===== src/rtl/imem_pkg.sv =====
// Shared constants and state encoding for the instruction-memory boot loader.
package imem_pkg;

  localparam int unsigned IMEM_DEPTH = 256;
  localparam int unsigned IMEM_AW    = 8;
  localparam int unsigned BYTE_W     = 8;
  localparam int unsigned WORD_W     = 32;

  typedef enum logic [1:0] {
    IDLE   = 2'd0,
    LOAD   = 2'd1,
    FINISH = 2'd2,
    RUN    = 2'd3
  } imem_state_t;

endpackage


===== src/rtl/imem_boot_loader_if.sv =====
// Boot byte stream plus instruction-memory write port, seen from both ends.
interface imem_boot_loader_if
  import imem_pkg::*;
#(
  parameter int unsigned AW = IMEM_AW
) ();

  logic              s_valid;
  logic [BYTE_W-1:0] s_data;
  logic              s_ready;
  logic              mem_we;
  logic [AW-1:0]     mem_waddr;
  logic [WORD_W-1:0] mem_wdata;

  // Loader side: consumes the stream, drives the memory write port.
  modport slave (
    input  s_valid, s_data,
    output s_ready, mem_we, mem_waddr, mem_wdata
  );

  // Environment side: boot source and memory model.
  modport master (
    output s_valid, s_data,
    input  s_ready, mem_we, mem_waddr, mem_wdata
  );

endinterface


===== src/rtl/imem_word_packer.sv =====
// Assembles accepted stream bytes into little-endian 32-bit words and
// pulses word_valid for one cycle once a word is complete.
module imem_word_packer
  import imem_pkg::*;
(
  input  logic              clk,
  input  logic              reset,
  input  logic              clear,
  input  logic              ready,
  input  logic              s_valid,
  input  logic [BYTE_W-1:0] s_data,
  output logic              word_done_c,
  output logic              word_valid,
  output logic [WORD_W-1:0] word
);

  logic [1:0] byte_cnt;
  logic       accept;

  assign accept      = ready & s_valid;
  assign word_done_c = accept && (byte_cnt == 2'd3);

  // Byte k of a word lands in bits [8k+7:8k]; word stays stable during the write cycle.
  always_ff @(posedge clk or posedge reset) begin
    if (reset) begin
      byte_cnt   <= 2'd0;
      word_valid <= 1'b0;
      word       <= '0;
    end else begin
      word_valid <= word_done_c;
      if (clear) begin
        byte_cnt <= 2'd0;
      end else if (accept) begin
        word[{byte_cnt, 3'b000} +: BYTE_W] <= s_data;
        byte_cnt                           <= byte_cnt + 2'd1;
      end
    end
  end

endmodule


===== src/rtl/imem_boot_loader.sv =====
// Boot-time loader: streams bytes into instruction memory, holds the core
// until the image is written, then opens and range-checks the fetch path.
module imem_boot_loader
  import imem_pkg::*;
#(
  parameter int unsigned DEPTH = IMEM_DEPTH,
  parameter int unsigned AW    = IMEM_AW
) (
  input  logic              clk,
  input  logic              reset,
  input  logic              start,
  input  logic [AW:0]       load_len,
  imem_boot_loader_if.slave bus,
  input  logic [31:0]       fetch_addr,
  output logic [31:0]       imem_rd_addr,
  output logic              core_hold,
  output logic              fetch_fault,
  output logic [AW:0]       words_loaded,
  output logic [31:0]       checksum,
  output logic              load_err
);

  localparam logic [AW:0] DEPTH_LEN  = (AW+1)'(DEPTH);
  localparam logic [31:0] DEPTH_ADDR = 32'(DEPTH);

  imem_state_t       state_q;
  logic              ready_q;
  logic [AW:0]       len_q;
  logic [AW:0]       word_cnt;
  logic              word_done_c;
  logic              word_valid;
  logic [WORD_W-1:0] word;
  logic              start_ok;
  logic              load_go;
  logic              last_word;

  // start is only honoured while the core is parked or running.
  assign start_ok  = start && ((state_q == IDLE) || (state_q == RUN));
  assign load_go   = start_ok && (load_len != '0) && (load_len <= DEPTH_LEN);
  assign last_word = word_done_c && ((word_cnt + (AW+1)'(1)) == len_q);

  imem_word_packer u_packer (
    .clk         (clk),
    .reset       (reset),
    .clear       (load_go),
    .ready       (ready_q),
    .s_valid     (bus.s_valid),
    .s_data      (bus.s_data),
    .word_done_c (word_done_c),
    .word_valid  (word_valid),
    .word        (word)
  );

  // Write port is driven straight from the packer's registered word and the word counter.
  assign bus.s_ready   = ready_q;
  assign bus.mem_we    = word_valid;
  assign bus.mem_waddr = word_cnt[AW-1:0];
  assign bus.mem_wdata = word;
  assign words_loaded  = word_cnt;

  assign imem_rd_addr = (state_q == RUN) ? fetch_addr : '0;
  assign fetch_fault  = (state_q == RUN) && (fetch_addr >= DEPTH_ADDR);

  always_ff @(posedge clk or posedge reset) begin
    if (reset) begin
      state_q   <= IDLE;
      ready_q   <= 1'b0;
      core_hold <= 1'b1;
      len_q     <= '0;
      word_cnt  <= '0;
      checksum  <= '0;
      load_err  <= 1'b0;
    end else begin
      if (word_valid) begin
        word_cnt <= word_cnt + (AW+1)'(1);
        checksum <= checksum + word;
      end
      unique case (state_q)
        IDLE, RUN: begin
          if (start_ok) begin
            if (load_len > DEPTH_LEN) begin
              load_err <= 1'b1;
            end else if (load_len == '0) begin
              state_q   <= RUN;
              core_hold <= 1'b0;
              word_cnt  <= '0;
              checksum  <= '0;
              load_err  <= 1'b0;
            end else begin
              state_q   <= LOAD;
              ready_q   <= 1'b1;
              core_hold <= 1'b1;
              len_q     <= load_len;
              word_cnt  <= '0;
              checksum  <= '0;
              load_err  <= 1'b0;
            end
          end
        end
        LOAD: begin
          if (last_word) begin
            state_q <= FINISH;
            ready_q <= 1'b0;
          end
        end
        FINISH: begin
          // Final word is written during this cycle.
          state_q   <= RUN;
          core_hold <= 1'b0;
        end
        default: state_q <= IDLE;
      endcase
    end
  end

endmodule


===== src/flat_wrapper.sv =====
// flat-port wrapper written by rule: the top's interface ports become plain ports
module imem_boot_loader_flat import imem_pkg::*;
#(
  parameter int unsigned DEPTH = IMEM_DEPTH,
  parameter int unsigned AW    = IMEM_AW
)
  (clk, reset, start, load_len, fetch_addr, imem_rd_addr, core_hold, fetch_fault, words_loaded, checksum, load_err, bus_s_valid, bus_s_data, bus_s_ready, bus_mem_we, bus_mem_waddr, bus_mem_wdata);
  imem_boot_loader_if #(.AW(AW)) bus_i ();
  input  logic clk;
  input  logic reset;
  input  logic start;
  input  logic [AW:0] load_len;
  input  logic [31:0] fetch_addr;
  output logic [31:0] imem_rd_addr;
  output logic core_hold;
  output logic fetch_fault;
  output logic [AW:0] words_loaded;
  output logic [31:0] checksum;
  output logic load_err;
  input wire logic [$bits(bus_i.s_valid)-1:0] bus_s_valid;
  input wire logic [$bits(bus_i.s_data)-1:0] bus_s_data;
  output wire logic [$bits(bus_i.s_ready)-1:0] bus_s_ready;
  output wire logic [$bits(bus_i.mem_we)-1:0] bus_mem_we;
  output wire logic [$bits(bus_i.mem_waddr)-1:0] bus_mem_waddr;
  output wire logic [$bits(bus_i.mem_wdata)-1:0] bus_mem_wdata;
  assign bus_i.s_valid = bus_s_valid;
  assign bus_i.s_data = bus_s_data;
  assign bus_s_ready = bus_i.s_ready;
  assign bus_mem_we = bus_i.mem_we;
  assign bus_mem_waddr = bus_i.mem_waddr;
  assign bus_mem_wdata = bus_i.mem_wdata;
  imem_boot_loader #(.DEPTH(DEPTH), .AW(AW)) u_core (.clk(clk), .reset(reset), .start(start), .load_len(load_len), .bus(bus_i), .fetch_addr(fetch_addr), .imem_rd_addr(imem_rd_addr), .core_hold(core_hold), .fetch_fault(fetch_fault), .words_loaded(words_loaded), .checksum(checksum), .load_err(load_err));
endmodule

===== config.mk =====
export PLATFORM = asap7
export DESIGN_NAME = imem_boot_loader_flat
export DESIGN_NICKNAME = d
export VERILOG_FILES = /design/src/rtl/imem_pkg.sv /design/src/rtl/imem_boot_loader_if.sv /design/src/rtl/imem_word_packer.sv /design/src/rtl/imem_boot_loader.sv /design/src/flat_wrapper.sv
export SDC_FILE = /design/constraint.sdc
export NUM_CORES = 1
export LEC_CHECK = 0
export ABC_AREA = 1
export BUFFER_PORTS_ARGS = -buffer_cell BUFx4_ASAP7_75t_R
export CAP_MARGIN = 10
export CORE_ASPECT_RATIO = 1.2
export CORE_MARGIN = 1.5
export CORE_UTILIZATION = 35
export CORNER = TC
export DETAILED_ROUTE_END_ITERATION = 16
export HOLD_SLACK_MARGIN = 5.0
export PLACE_DENSITY = 0.65
export SKIP_LAST_GASP = 1
export SLEW_MARGIN = 25
export SYNTH_ARGS = -nofsm -noshare
export SYNTH_HDL_FRONTEND = slang
export SYNTH_SLANG_ARGS = --single-unit
export TNS_END_PERCENT = 1

===== constraint.sdc =====
# times in ps, capacitances in fF
create_clock -name clk -period 1073 [get_ports clk]
set_input_delay 321.9 -clock clk [delete_from_list [all_inputs] [get_ports clk]]
set_output_delay 321.9 -clock clk [all_outputs]
set_load 3 [all_outputs]

# Word level (Yosys, flattened, before mapping)
# Index checks and enable logic that the tools add are counted.
[word_totals]
output_inout_bits = 118
inputBits = 53
word_cells = 79
reg_bits = 90
[op_classes]
shifts = 2
n_eq_ne = 9
muxes = 27
bitwise_logic = 4
reduce_logical = 20
magnitude_cmp = 3
addsub = 4
[op_table]
columns = ["operator", "count"]
rows = [
  ["two-way mux 32 bit", 5],
  ["two-way mux 9 bit", 4],
  ["adder 32 bit", 1],
  ["bitwise mux 32 bit", 1],
  [">= comparator 32 x 9 -> 1 bit, second input constant", 1],
  ["variable shift 8 x 7 -> 32 bit, first input constant", 1],
  ["variable part select 8 x 7 -> 32 bit", 1],
  ["two-way mux 2 bit", 6],
  ["adder 9 x 1 -> 9 bit, second input constant", 1],
  ["== test 9 bit", 1],
  ["greater-than comparator 9 bit, second input constant", 1],
  ["<= comparator 9 bit, second input constant", 1],
  ["zero test 9 bit", 1],
  ["nonzero test 9 bit", 1],
  ["two-way mux 1 bit", 8],
  ["negator 5 -> 7 bit", 1],
  ["== test 2 bit, second input constant", 3],
  ["logical AND 1 bit", 6],
  ["one-hot mux 2 bit (3 select lines)", 1],
  ["AND reduction 3 bit", 2],
  ["nonzero test 2 bit", 3],
  ["AND reduction 5 bit", 1],
  ["!= test 2 x 1 -> 1 bit, second input constant", 2],
  ["!= test 2 bit, second input constant", 2],
  ["10 further kinds", 14],
]

# Logic depth before layout (Yosys ltp)
# Gate-level depths: netlist of the first run.
[logic_depth]
word_depth = 7
ltp_mapped = 13

# Cells and area by module
# A second synthesis of the first run with hierarchy kept.
[unflattened]
cells_unflattened = 971
hier_area_um2 = 118.798
[modules_own_cells]
columns = ["module", "area_per_inst_um2", "cells_each", "n_inst", "seq_area_each_um2"]
rows = [
  ["imem_boot_loader", 86.357, 767, 1, 20.849],
  ["imem_word_packer", 32.440, 204, 1, 13.268],
]

# Least setup slack after synthesis of the first run
# No wires, ideal clock.
[synth_path]
path_type = "input to output"
from = "in fetch_addr[19]"
to = "out fetch_fault"
path_slack_ps = 331.1
required_ps = 751.1
t_arrival_ps = 420.0
cell_stages = 4
path_cell_list = "INVx1 AND4x1 AND5x1 AOI21x1"
[synth_via]
elab_chain_cells = 2
[synth_lines]
columns = ["item", "line", "source"]
rows = [
  ["from (decl)", "flat_wrapper.sv:13", "input logic [31:0] fetch_addr;"],
  [">= comparator 32 x 9 -> 1 bit", "imem_boot_loader.sv:62", "assign fetch_fault = (state_q == RUN) && (fetch_addr >= DEPTH_ADDR);"],
  ["logical AND 1 bit", "imem_boot_loader.sv:62", ""],
  ["to (decl)", "flat_wrapper.sv:16", "output logic fetch_fault;"],
]
# No other way between the ends.

# Worst setup path after layout of the first run
[layout_path]
from = "in fetch_addr[12]"
to = "out fetch_fault"
# Same word-level chain as after synthesis.

==> impl_metrics.csv, run 1 <==
group,metric,value,unit
cts,postCtsSetupBuffers,0,
floorplanning,height_of_the_chip,22.2,um
synth,post_synth_xor_area_fraction,8.80,%
flow_run,timing.max_cap.violations,0,
drt,initialDrtViolationCount,94,
drt,post-route-drc-count,0,
synth,ys_seq_area_share,31.7,%
cells_and_area,design_area,133,um2
power_and_ir_drop,p_leak,101,nW
power_and_ir_drop,power.ir.vdd_worst,2.38,mV
grt,vias_in_the_first_global_route,7627,
floorplanning,start_util,35.6,%
cts,cts.reportedPaths.clkPinSlew,31,ps
cells_and_area,final_std_cells_w_o_fill,1298,
sta,skew,6.39,ps
placed_design,detailed_place_hpwl,2.20,mm
grt,grt_pass1_wl,4.05,mm
setup_path,timing.critical_path.required,751,ps
cts,ctsHoldBuffers,0,
cells_and_area,num-nets-final,1207,
sta,hold_violations,0,
placed_design,placedCellCount,1282,
drt,routed_wire_length_per_instance,2.05,um
synth,synth_adder_area_share,0.434,%
setup_path,startpoint_type_of_the_worst_setup_path,"input port",
sta,finalSetupTns,0,ps
drt,ant_nets,0,
cts,cts_max_path_buffers,2,
grt,grt.overflow.total,0,
grt,grt_usage,7.62,%
cells_and_area,layout_overhead_on_the_synthesized_area,23.5,%
synth,yosysWarnings,1,
placed_design,postPlaceCellArea,131,um2
synth,library_cell_with_the_largest_summed_area_after_synthesis,"DFFASRHQNx1",
sta,finalSetupViolations,0,
floorplanning,core-area,302,um2
synth,synth_top_area_share,31.7,%
sta,clock.fmax,1260,MHz
cells_and_area,most_common_cell_after_layout_fill_and_taps_aside,"BUFx4",
sta,period_needed,795,ps
floorplanning,die_area,422,um2
sta,worst_slew_pin_slew,175,ps
cts,cts_made_buffers,9,
synth,post_synth_arst_share,100,%
sta,final_max_slew_viol_count,0,
synth,synth_seq_cells,90,
setup_path,timing.critical_path.fanout_max,2,
power_and_ir_drop,power_density,7470,nW/um2
setup_path,timing.critical_path.mode_cell,"BUFx4",
grt,maximum_number_of_pins_on_one_net_before_global_route_repair,54,
floorplanning,rows,70,
power_and_ir_drop,power,0.992,mW
setup_path,end_kind,"primary output",
sta,setup_repair_after_global_routing_missed_its_margin,"false",
drt,vias,8167,
setup_path,timing.setup.critical_path_class,"in -> out",
synth,synthSimpleGateAreaFrac,25.0,%
cells_and_area,layout_common_cells,"BUFx4 (179), INVx1 (178), NOR2x1 (122)",
setup_path,crit_arrival,474,ps
floorplanning,design.portCount,171,
cts,clk_root_buffer_cell,"BUFx4",
min_path,hold_class,"reg -> reg",
cells_and_area,antennaDiodeCount,0,
drt,vias_per_cell,6.29,
drt,detail_route.wirelength,2.66,mm
setup_path,cell_chain_of_the_critical_path,"BUFx4, INVx1, AND4x1, AND5x1, AOI21x1, BUFx4",
cts,cts_tree,"done",
cts,cts-resized-gates,0,
synth,synth_compound_gate_area_share,24.0,%
setup_path,crit_path_top_delay_cell,"AND5x1",
sta,slew_headroom,45.4,%
synth,largest_family_of_logic_cells_by_synthesized_area,"simple AND/OR/NAND/NOR gates",
sta,worst_hold_slack,63.2,ps
synth,dominantRegCellSynth,"DFFASRHQNx1",
placed_design,port_buffer_cells,170,
cts,clock_network_latency_to_the_later_pin_of_the_worst_skew_pair,69,ps
drt,firstDrtPassIters,2,
cts,h-tree-depth,3,
synth,post_synth_inst_count,911,
synth,count_of_unique_library_cells_instantiated_by_yosys,34,
cells_and_area,finalCoreUtilization,44.0,%
floorplanning,floorplan.die.width,19.0,um
setup_path,max_stage_delay_on_crit_path,42,ps
cells_and_area,layout-drive-gt1-share,32.5,%
setup_path,worst_r2r_setup_slack,587,ps
synth,ys_top_cells_by_area,"DFFASRHQNx1 (32%), NOR2x1 (9.9%), AO21x1 (7.5%)",
synth,synth.cell_area,108,um2
cts,cts_sinks,90,
placed_design,routability_driven_placement_congestion_ratio,0.572,
placed_design,pre_cts_slack,277,ps
outcome,status,"finished, final reports clean",
sta,fin_crit_sh,74.1,%
cells_and_area,fillcell_total,1649,
sta,worst_slack,278,ps
synth,syn_avg_cell_area,0.118,um2
[cell usage after synthesis (2+ instances only)]
cell type and n:
AND2x2 49, AND2x4 2, AND3x1 28, AND4x1 6, AND5x1 2, AO21x1 92
AO21x2 4, AOI21x1 67, BUFx2 27, BUFx3 2, BUFx6f 3, DFFASRHQNx1 90
INVx1 179, MAJx2 2, NAND2x1 59, NAND3x1 5, NOR2x1 122, NOR2x2 7
OA211x2 3, OA21x2 47, OAI21x1 35, OR2x2 8, OR3x1 4, XNOR2x2 10
XOR2x2 49
[power breakdown]
part           switching, mW  total (mW)  leakage, nW  internal (mW)
sequential            0.0659       0.224         15.1          0.158
combinational          0.363       0.701         83.2          0.338
clock                 0.0389      0.0677         2.53         0.0288
total                  0.468       0.992          101          0.524
[state kept, by name, summed over array words and instances (netlist names)]
register,count
u_core.u_packer.word_valid,1
u_core.len_q,9
u_core.bus.s_ready,1
u_core.core_hold,1
u_core.load_err,1
u_core.u_packer.word,32
u_core.words_loaded,9
u_core.u_packer.byte_cnt,2
u_core.checksum,32
u_core.state_q,2
[critical path, delay by kind of cell]
kind                   cells  cell delay [ps]
and+or+nand+nor            2               72
buffers and inverters      3               66
AOI/OAI and AO/OA          1               12
[cell type report]
type	instances	area, um2	area share (%)
Multi-Input combinational cell	606	62.6	47.2
Sequential cell	90	34.1	25.7
Timing Repair Buffer	174	17.7	13.3
Inverter	182	8.16	6.15
Tap cell	140	4.08	3.07
Tie cell	90	3.94	2.96
Clock buffer	12	1.50	1.13
Clock inverter	4	0.671	0.505
[logic make-up after synthesis]
logic type | after synthesis
xor+xnor | 59
buf+inv | 214
flops | 90
fa+ha+maj | 3
compound gates | 250
other cells | 1
simple gates | 294
[metal layers]
layer | vias up | wire length [um] | GRT usage, %
M1 | 3226 | - | -
M2 | 4477 | 926 | 14.3
M3 | 380 | 1410 | 17.2
M4 | 84 | 249 | 3.55
M5 | 0 | 68 | 1.73
M6 | 0 | 0 | 0
M7 | - | 0 | 0
[worst paths after layout]
check	startpoint	endpoint	depth (start not counted)
worst min register to register	u_core.bus.s_ready$_DFFE_PP0P_	u_core.bus.s_ready$_DFFE_PP0P_	1
max in group asynchronous	reset	u_core.core_hold$_DFFE_PP1P_	3
worst max-delay path	fetch_addr[12]	fetch_fault	6
worst max register to register	u_core.state_q[0]$_DFFE_PP0P_	u_core.u_packer.word[9]$_DFFE_PP0P_	11
worst min-delay path	u_core.bus.s_ready$_DFFE_PP0P_	u_core.bus.s_ready$_DFFE_PP0P_	1
min in group asynchronous	reset	u_core.u_packer.word[27]$_DFFE_PP0P_	2
Note: power is estimated with default switching activity, not from simulation.
==> run 2, diff against run 1 <==
Clock period 1073 ps to 732 ps, I/O delays scaled along.
==> run 2 against run 1 <==
Compared with the run above: utilization grew 0.18 points; register-to-register slack lost 290 ps; design area grew 0.42%; sequential share of layout area shrank 0.11 points; die area is the same; flip-flop and latch count is the same; total power grew 46%; non-clock buffer count grew 2; global-route usage is essentially flat; clock power grew 39%; first-iteration DRC count grew 36%; via count is essentially flat; critical path type unchanged; critical endpoint unchanged; largest cell class unchanged.
==> impl_metrics.csv, run 2 (synthesized netlist as in run 1, its figures left out) <==
group,metric,value,unit
cts,ctsHoldBuffers,0,
cts,cts_made_buffers,9,
cells_and_area,finalCoreUtilization,44.1,%
flow_run,timing.max_cap.violations,0,
min_path,hold_end,"u_core.bus.s_ready$_DFFE_PP0P_",
drt,vias,8169,
cts,postCtsSetupBuffers,0,
min_path,hold_class,"reg -> reg",
setup_path,startpoint_type_of_the_worst_setup_path,"input port",
cts,clock_network_latency_to_the_later_pin_of_the_worst_skew_pair,70,ps
sta,final_max_slew_viol_count,0,
setup_path,crit_arrival,368,ps
cts,clk_root_buffer_cell,"BUFx4",
drt,total_routed_wire_length_on_the_m2_layer,902,um
cells_and_area,antennaDiodeCount,0,
setup_path,worst_r2r_setup_slack,296,ps
cells_and_area,layout_common_cells,"BUFx4 (179), INVx1 (178), NOR2x1 (122)",
drt,ant_nets,0,
sta,fin_crit_sh,80.3,%
drt,routed_wire_length_per_instance,2.04,um
cts,cts-resized-gates,0,
placed_design,placedCellCount,1284,
floorplanning,rows,70,
cts,h-tree-depth,3,
drt,firstDrtPassIters,4,
min_path,timing.hold.worst.start,"u_core.bus.s_ready$_DFFE_PP0P_",
cts,cts_max_path_buffers,2,
drt,initialDrtViolationCount,128,
floorplanning,die_area,422,um2
setup_path,ff2ff_path_depth,11,
placed_design,pre_cts_slack,143,ps
placed_design,detailed_place_hpwl,2.22,mm
setup_path,timing.critical_path.mode_cell,"BUFx4",
setup_path,timing.critical_path.fanout_max,2,
drt,m3WireLength,1.42,mm
drt,detail_route.wirelength,2.65,mm
sta,hold_violations,0,
min_path,worst_hold_path.num_cells,1,
grt,maximum_number_of_pins_on_one_net_before_global_route_repair,62,
sta,finalSetupViolations,0,
placed_design,routability_driven_placement_congestion_ratio,0.568,
cells_and_area,layout-drive-gt1-share,32.6,%
setup_path,crit_path_top_delay_cell,"AND5x1",
setup_path,cell_chain_of_the_critical_path,"BUFx4, INVx1, AND4x1, AND5x1, AOI21x1, BUFx4",
sta,clock.fmax,1700,MHz
setup_path,end_kind,"primary output",
cells_and_area,reg_top3,"u_core.checksum: 32 flops, u_core.u_packer.word: 32 flops",
power_and_ir_drop,power.ir.vdd_worst,3.81,mV
floorplanning,core-area,302,um2
grt,vias_in_the_first_global_route,7749,
cells_and_area,final_std_cells_w_o_fill,1300,
cts,cts_sinks,90,
floorplanning,start_util,35.6,%
setup_path,max_stage_delay_on_crit_path,41,ps
sta,period_needed,588,ps
drt,m4_wl_post_dr,266,um
cells_and_area,most_common_cell_after_layout_fill_and_taps_aside,"BUFx4",
grt,grt_usage,7.66,%
power_and_ir_drop,power_density,10900,nW/um2
grt,grt.overflow.total,0,
drt,vias_per_cell,6.28,
setup_path,r2r_start,"u_core.state_q[0]$_DFFE_PP0P_",
setup_path,timing.setup.critical_path_class,"in -> out",
sta,worst_slew_pin_slew,220,ps
setup_path,timing.critical_path.max_delay_family,"simple AND/OR/NAND/NOR gates",
outcome,status,"finished, final reports clean",
power_and_ir_drop,p_leak,101,nW
sta,skew,6.63,ps
cts,cts.reportedPaths.clkPinSlew,31,ps
sta,worst_slack,144,ps
setup_path,cp.buffers_inverters,3,
setup_path,timing.critical_path.required,512,ps
placed_design,port_buffer_cells,170,
floorplanning,height_of_the_chip,22.2,um
setup_path,reg2reg_to,"u_core.u_packer.word[12]$_DFFE_PP0P_",
floorplanning,design.portCount,171,
grt,grt_pass1_wl,4.09,mm
sta,slew_headroom,31.1,%
cells_and_area,num-nets-final,1209,
sta,finalSetupTns,0,ps
sta,worst_hold_slack,64.3,ps
cts,cts_tree,"done",
sta,setup_repair_after_global_routing_missed_its_margin,"false",
drt,post-route-drc-count,0,
cells_and_area,layout_overhead_on_the_synthesized_area,24.0,%
floorplanning,floorplan.die.width,19.0,um
## run 2: per-layer routing
layer / part of all wire [%] / vias up / GRT usage, %
M1: - / 3230 / -
M2: 34 / 4451 / 14.3
M3: 53 / 405 / 17.5
M4: 10 / 83 / 3.58
M5: 2.5 / 0 / 1.59
M6: 0 / 0 / 0
M7: 0 / - / 0
## run 2: power by group
part	internal, mW	total [mW]	switching (mW)
Clock	0.0370	0.0940	0.0570
Sequential	0.231	0.328	0.0963
Combinational	0.498	1.03	0.532
## run 2: through the flow
stage / cell area [um2] / power [mW]
2_1_floorplan: 111 / 1.15
3_3_place_gp: 131 / 1.36
3_5_place_dp: 131 / 1.37
4_1_cts: 133 / 1.46
5_1_grt: 133 / 1.52
6_report: 133 / 1.45
## run 2: final cells by class
type	count	area (um2)
timing repair buffer	176	18.0
tie	90	3.94
sequential	90	34.1
clock inverter	5	1.14
fill	1619	169
clock buffer	11	1.30
tap	140	4.08
multi-input combinational	606	62.6
inverter	182	8.16
## run 2: worst max-delay path by stage
stage	endpoint	cells past startpoint	from
CTS	fetch_fault	6	fetch_addr[11]
global route	imem_rd_addr[11]	6	u_core.state_q[0]$_DFFE_PP0P_
floorplan	u_core.core_hold$_DFFE_PP1P_	1	reset
finish	fetch_fault	6	fetch_addr[11]
global placement	fetch_fault	6	fetch_addr[11]
detailed placement	fetch_fault	6	fetch_addr[11]
==> run 3, diff against run 2 <==
Settings changed: PLACE_DENSITY 0.65 to 0.66.
Clock period 732 ps to 490 ps, I/O delays scaled along.
==> run 3 against run 2 <==
Compared with the run above: clock skew is 0.76 ps lower; critical path depth is 1 lower; sequential share of layout area hardly changed; design area is 0.16% higher; global-route usage is 0.11 points higher; combinational power is 50% higher; sequential power is 50% higher; count of clock-buffer cells in the layout is 1 higher; first-iteration DRC count is 27% lower.
==> impl_metrics.csv, run 3 (synthesized netlist as in run 1, its figures left out) <==
group,metric,value,unit
power_and_ir_drop,p_leak,102,nW
floorplanning,design.portCount,171,
cts,clock_network_latency_to_the_later_pin_of_the_worst_skew_pair,69,ps
sta,finalSetupViolations,0,
cts,cts_tree,"done",
setup_path,cell_chain_of_the_critical_path,"INVx2, NAND2x1, BUFx4, NOR2x1, BUFx4",
placed_design,port_buffer_cells,170,
setup_path,crit_arrival,319,ps
setup_path,worst_r2r_setup_slack,97,ps
floorplanning,floorplan.die.width,19.0,um
sta,final_max_slew_viol_count,0,
power_and_ir_drop,power_density,16300,nW/um2
cts,cts_made_buffers,9,
floorplanning,height_of_the_chip,22.2,um
setup_path,end_kind,"primary output",
floorplanning,rows,70,
setup_path,startpoint_type_of_the_worst_setup_path,"register",
min_path,worst_hold_path.num_cells,1,
sta,clock.fmax,2150,MHz
sta,hold_violations,0,
drt,initialDrtViolationCount,93,
min_path,hold_class,"reg -> reg",
cells_and_area,layout-drive-gt1-share,32.7,%
cells_and_area,num-nets-final,1210,
setup_path,r2r_start,"u_core.state_q[0]$_DFFE_PP0P_",
cts,cts_sinks,90,
grt,maximum_number_of_pins_on_one_net_before_global_route_repair,53,
sta,slew_headroom,45.0,%
grt,grt_pass1_wl,4.13,mm
placed_design,routability_driven_placement_congestion_ratio,0.571,
min_path,hold_end,"u_core.bus.s_ready$_DFFE_PP0P_",
cells_and_area,reg_top3,"u_core.checksum: 32 flops, u_core.u_packer.word: 32 flops",
drt,ant_nets,0,
grt,grt_usage,7.77,%
cts,ctsHoldBuffers,0,
sta,period_needed,465,ps
setup_path,timing.setup.critical_path_class,"reg -> out",
setup_path,timing.critical_path.required,343,ps
sta,worst_slew_pin_slew,176,ps
cts,clk_root_buffer_cell,"BUFx4",
drt,post-route-drc-count,0,
sta,worst_slack,24.5,ps
placed_design,placedCellCount,1285,
sta,finalSetupTns,0,ps
floorplanning,core-area,302,um2
cells_and_area,most_common_cell_after_layout_fill_and_taps_aside,"BUFx4",
drt,vias,8148,
drt,total_routed_wire_length_on_the_m2_layer,958,um
cells_and_area,antennaDiodeCount,0,
setup_path,reg2reg_to,"u_core.checksum[10]$_DFF_PP0_",
setup_path,ff2ff_path_depth,11,
outcome,status,"finished, final reports clean",
drt,detail_route.wirelength,2.69,mm
power_and_ir_drop,power.ir.vdd_worst,5.86,mV
setup_path,timing.critical_path.fanout_max,25,
setup_path,crit_path_top_delay_cell,"DFFASRHQNx1",
placed_design,detailed_place_hpwl,2.24,mm
setup_path,max_stage_delay_on_crit_path,78,ps
grt,vias_in_the_first_global_route,7867,
drt,m4_wl_post_dr,248,um
drt,firstDrtPassIters,3,
floorplanning,start_util,35.6,%
cts,cts_max_path_buffers,2,
sta,skew,5.86,ps
drt,vias_per_cell,6.26,
min_path,timing.hold.worst.start,"u_core.bus.s_ready$_DFFE_PP0P_",
drt,routed_wire_length_per_instance,2.07,um
cells_and_area,layout_overhead_on_the_synthesized_area,24.2,%
placed_design,pre_cts_slack,27.8,ps
setup_path,timing.critical_path.mode_cell,"BUFx4",
cells_and_area,layout_common_cells,"BUFx4 (180), INVx1 (177), NOR2x1 (122)",
drt,m3WireLength,1.42,mm
sta,fin_crit_sh,95.0,%
cts,cts.reportedPaths.clkPinSlew,31,ps
sta,setup_repair_after_global_routing_missed_its_margin,"false",
floorplanning,die_area,422,um2
grt,grt.overflow.total,0,
flow_run,timing.max_cap.violations,0,
cts,h-tree-depth,3,
cells_and_area,final_std_cells_w_o_fill,1301,
==> run 3: changes by cell type in the layout (fill, tap and decap cells not counted), sizes merged <==
cell / delta
INV: -1
BUF: +2
==> run 3: per-layer routing <==
metal  global-route usage [%]  part of all wire [%]
M2                       15.1                    36
M3                       17.4                    53
M4                       3.38                   9.2
M5                       1.70                   2.5
M6                          0                     0
M7                          0                     0
==> run 3: how the worst max path moves through the flow <==
stage | startpoint | cells after the start | endpoint
final | u_core.state_q[0]$_DFFE_PP0P_ | 5 | imem_rd_addr[22]
after global placement | load_len[0] | 11 | u_core.u_packer.word[9]$_DFFE_PP0P_
after detailed placement | load_len[0] | 11 | u_core.u_packer.word[12]$_DFFE_PP0P_
after global routing | u_core.state_q[0]$_DFFE_PP0P_ | 5 | imem_rd_addr[22]
after CTS | u_core.state_q[0]$_DFFE_PP0P_ | 5 | imem_rd_addr[22]
after floorplan | load_len[0] | 11 | u_core.u_packer.word[8]$_DFFE_PP0P_
==> run 3: cell type report <==
class / instances / area [um2]
timing repair buffer: 177 / 18.0
multi-input combinational: 606 / 62.6
clock inverter: 4 / 1.06
sequential: 90 / 34.1
tap: 140 / 4.08
inverter: 182 / 8.18
fill: 1643 / 169
clock buffer: 12 / 1.53
tie: 90 / 3.94
==> run 3: where the power goes <==
group	leakage (nW)	internal, mW	switching (mW)
Clock	2.53	0.0646	0.0854
Sequential	15.1	0.346	0.146
Combinational	83.8	0.741	0.797
==> run 3: what timing repair did <==
action | in CTS | in global routing
endpoints found under the setup margin | 0 | 25
setup buffers | 0 | 0
gates resized for setup | 0 | 2
==> run 3: worst max-delay path, delay by kind of cell, from the launching register on <==
kind / cells / cell delay, ps
buffers and inverters: 3 / 118
DFF: 1 / 78
and+or+nand+nor: 2 / 44
==> run 3: stage by stage <==
step           hold WS (ps)  util (%)  area (um2)  total power [mW]
4_1_cts                65.5      44.2         134              2.19
3_5_place_dp           66.7      43.3         131              2.04
2_1_floorplan          61.9         -         111              1.71
6_report               64.5      44.2         134              2.18
5_1_grt                68.6      44.2         134              2.27
3_3_place_gp           65.1      43.3         131              2.03
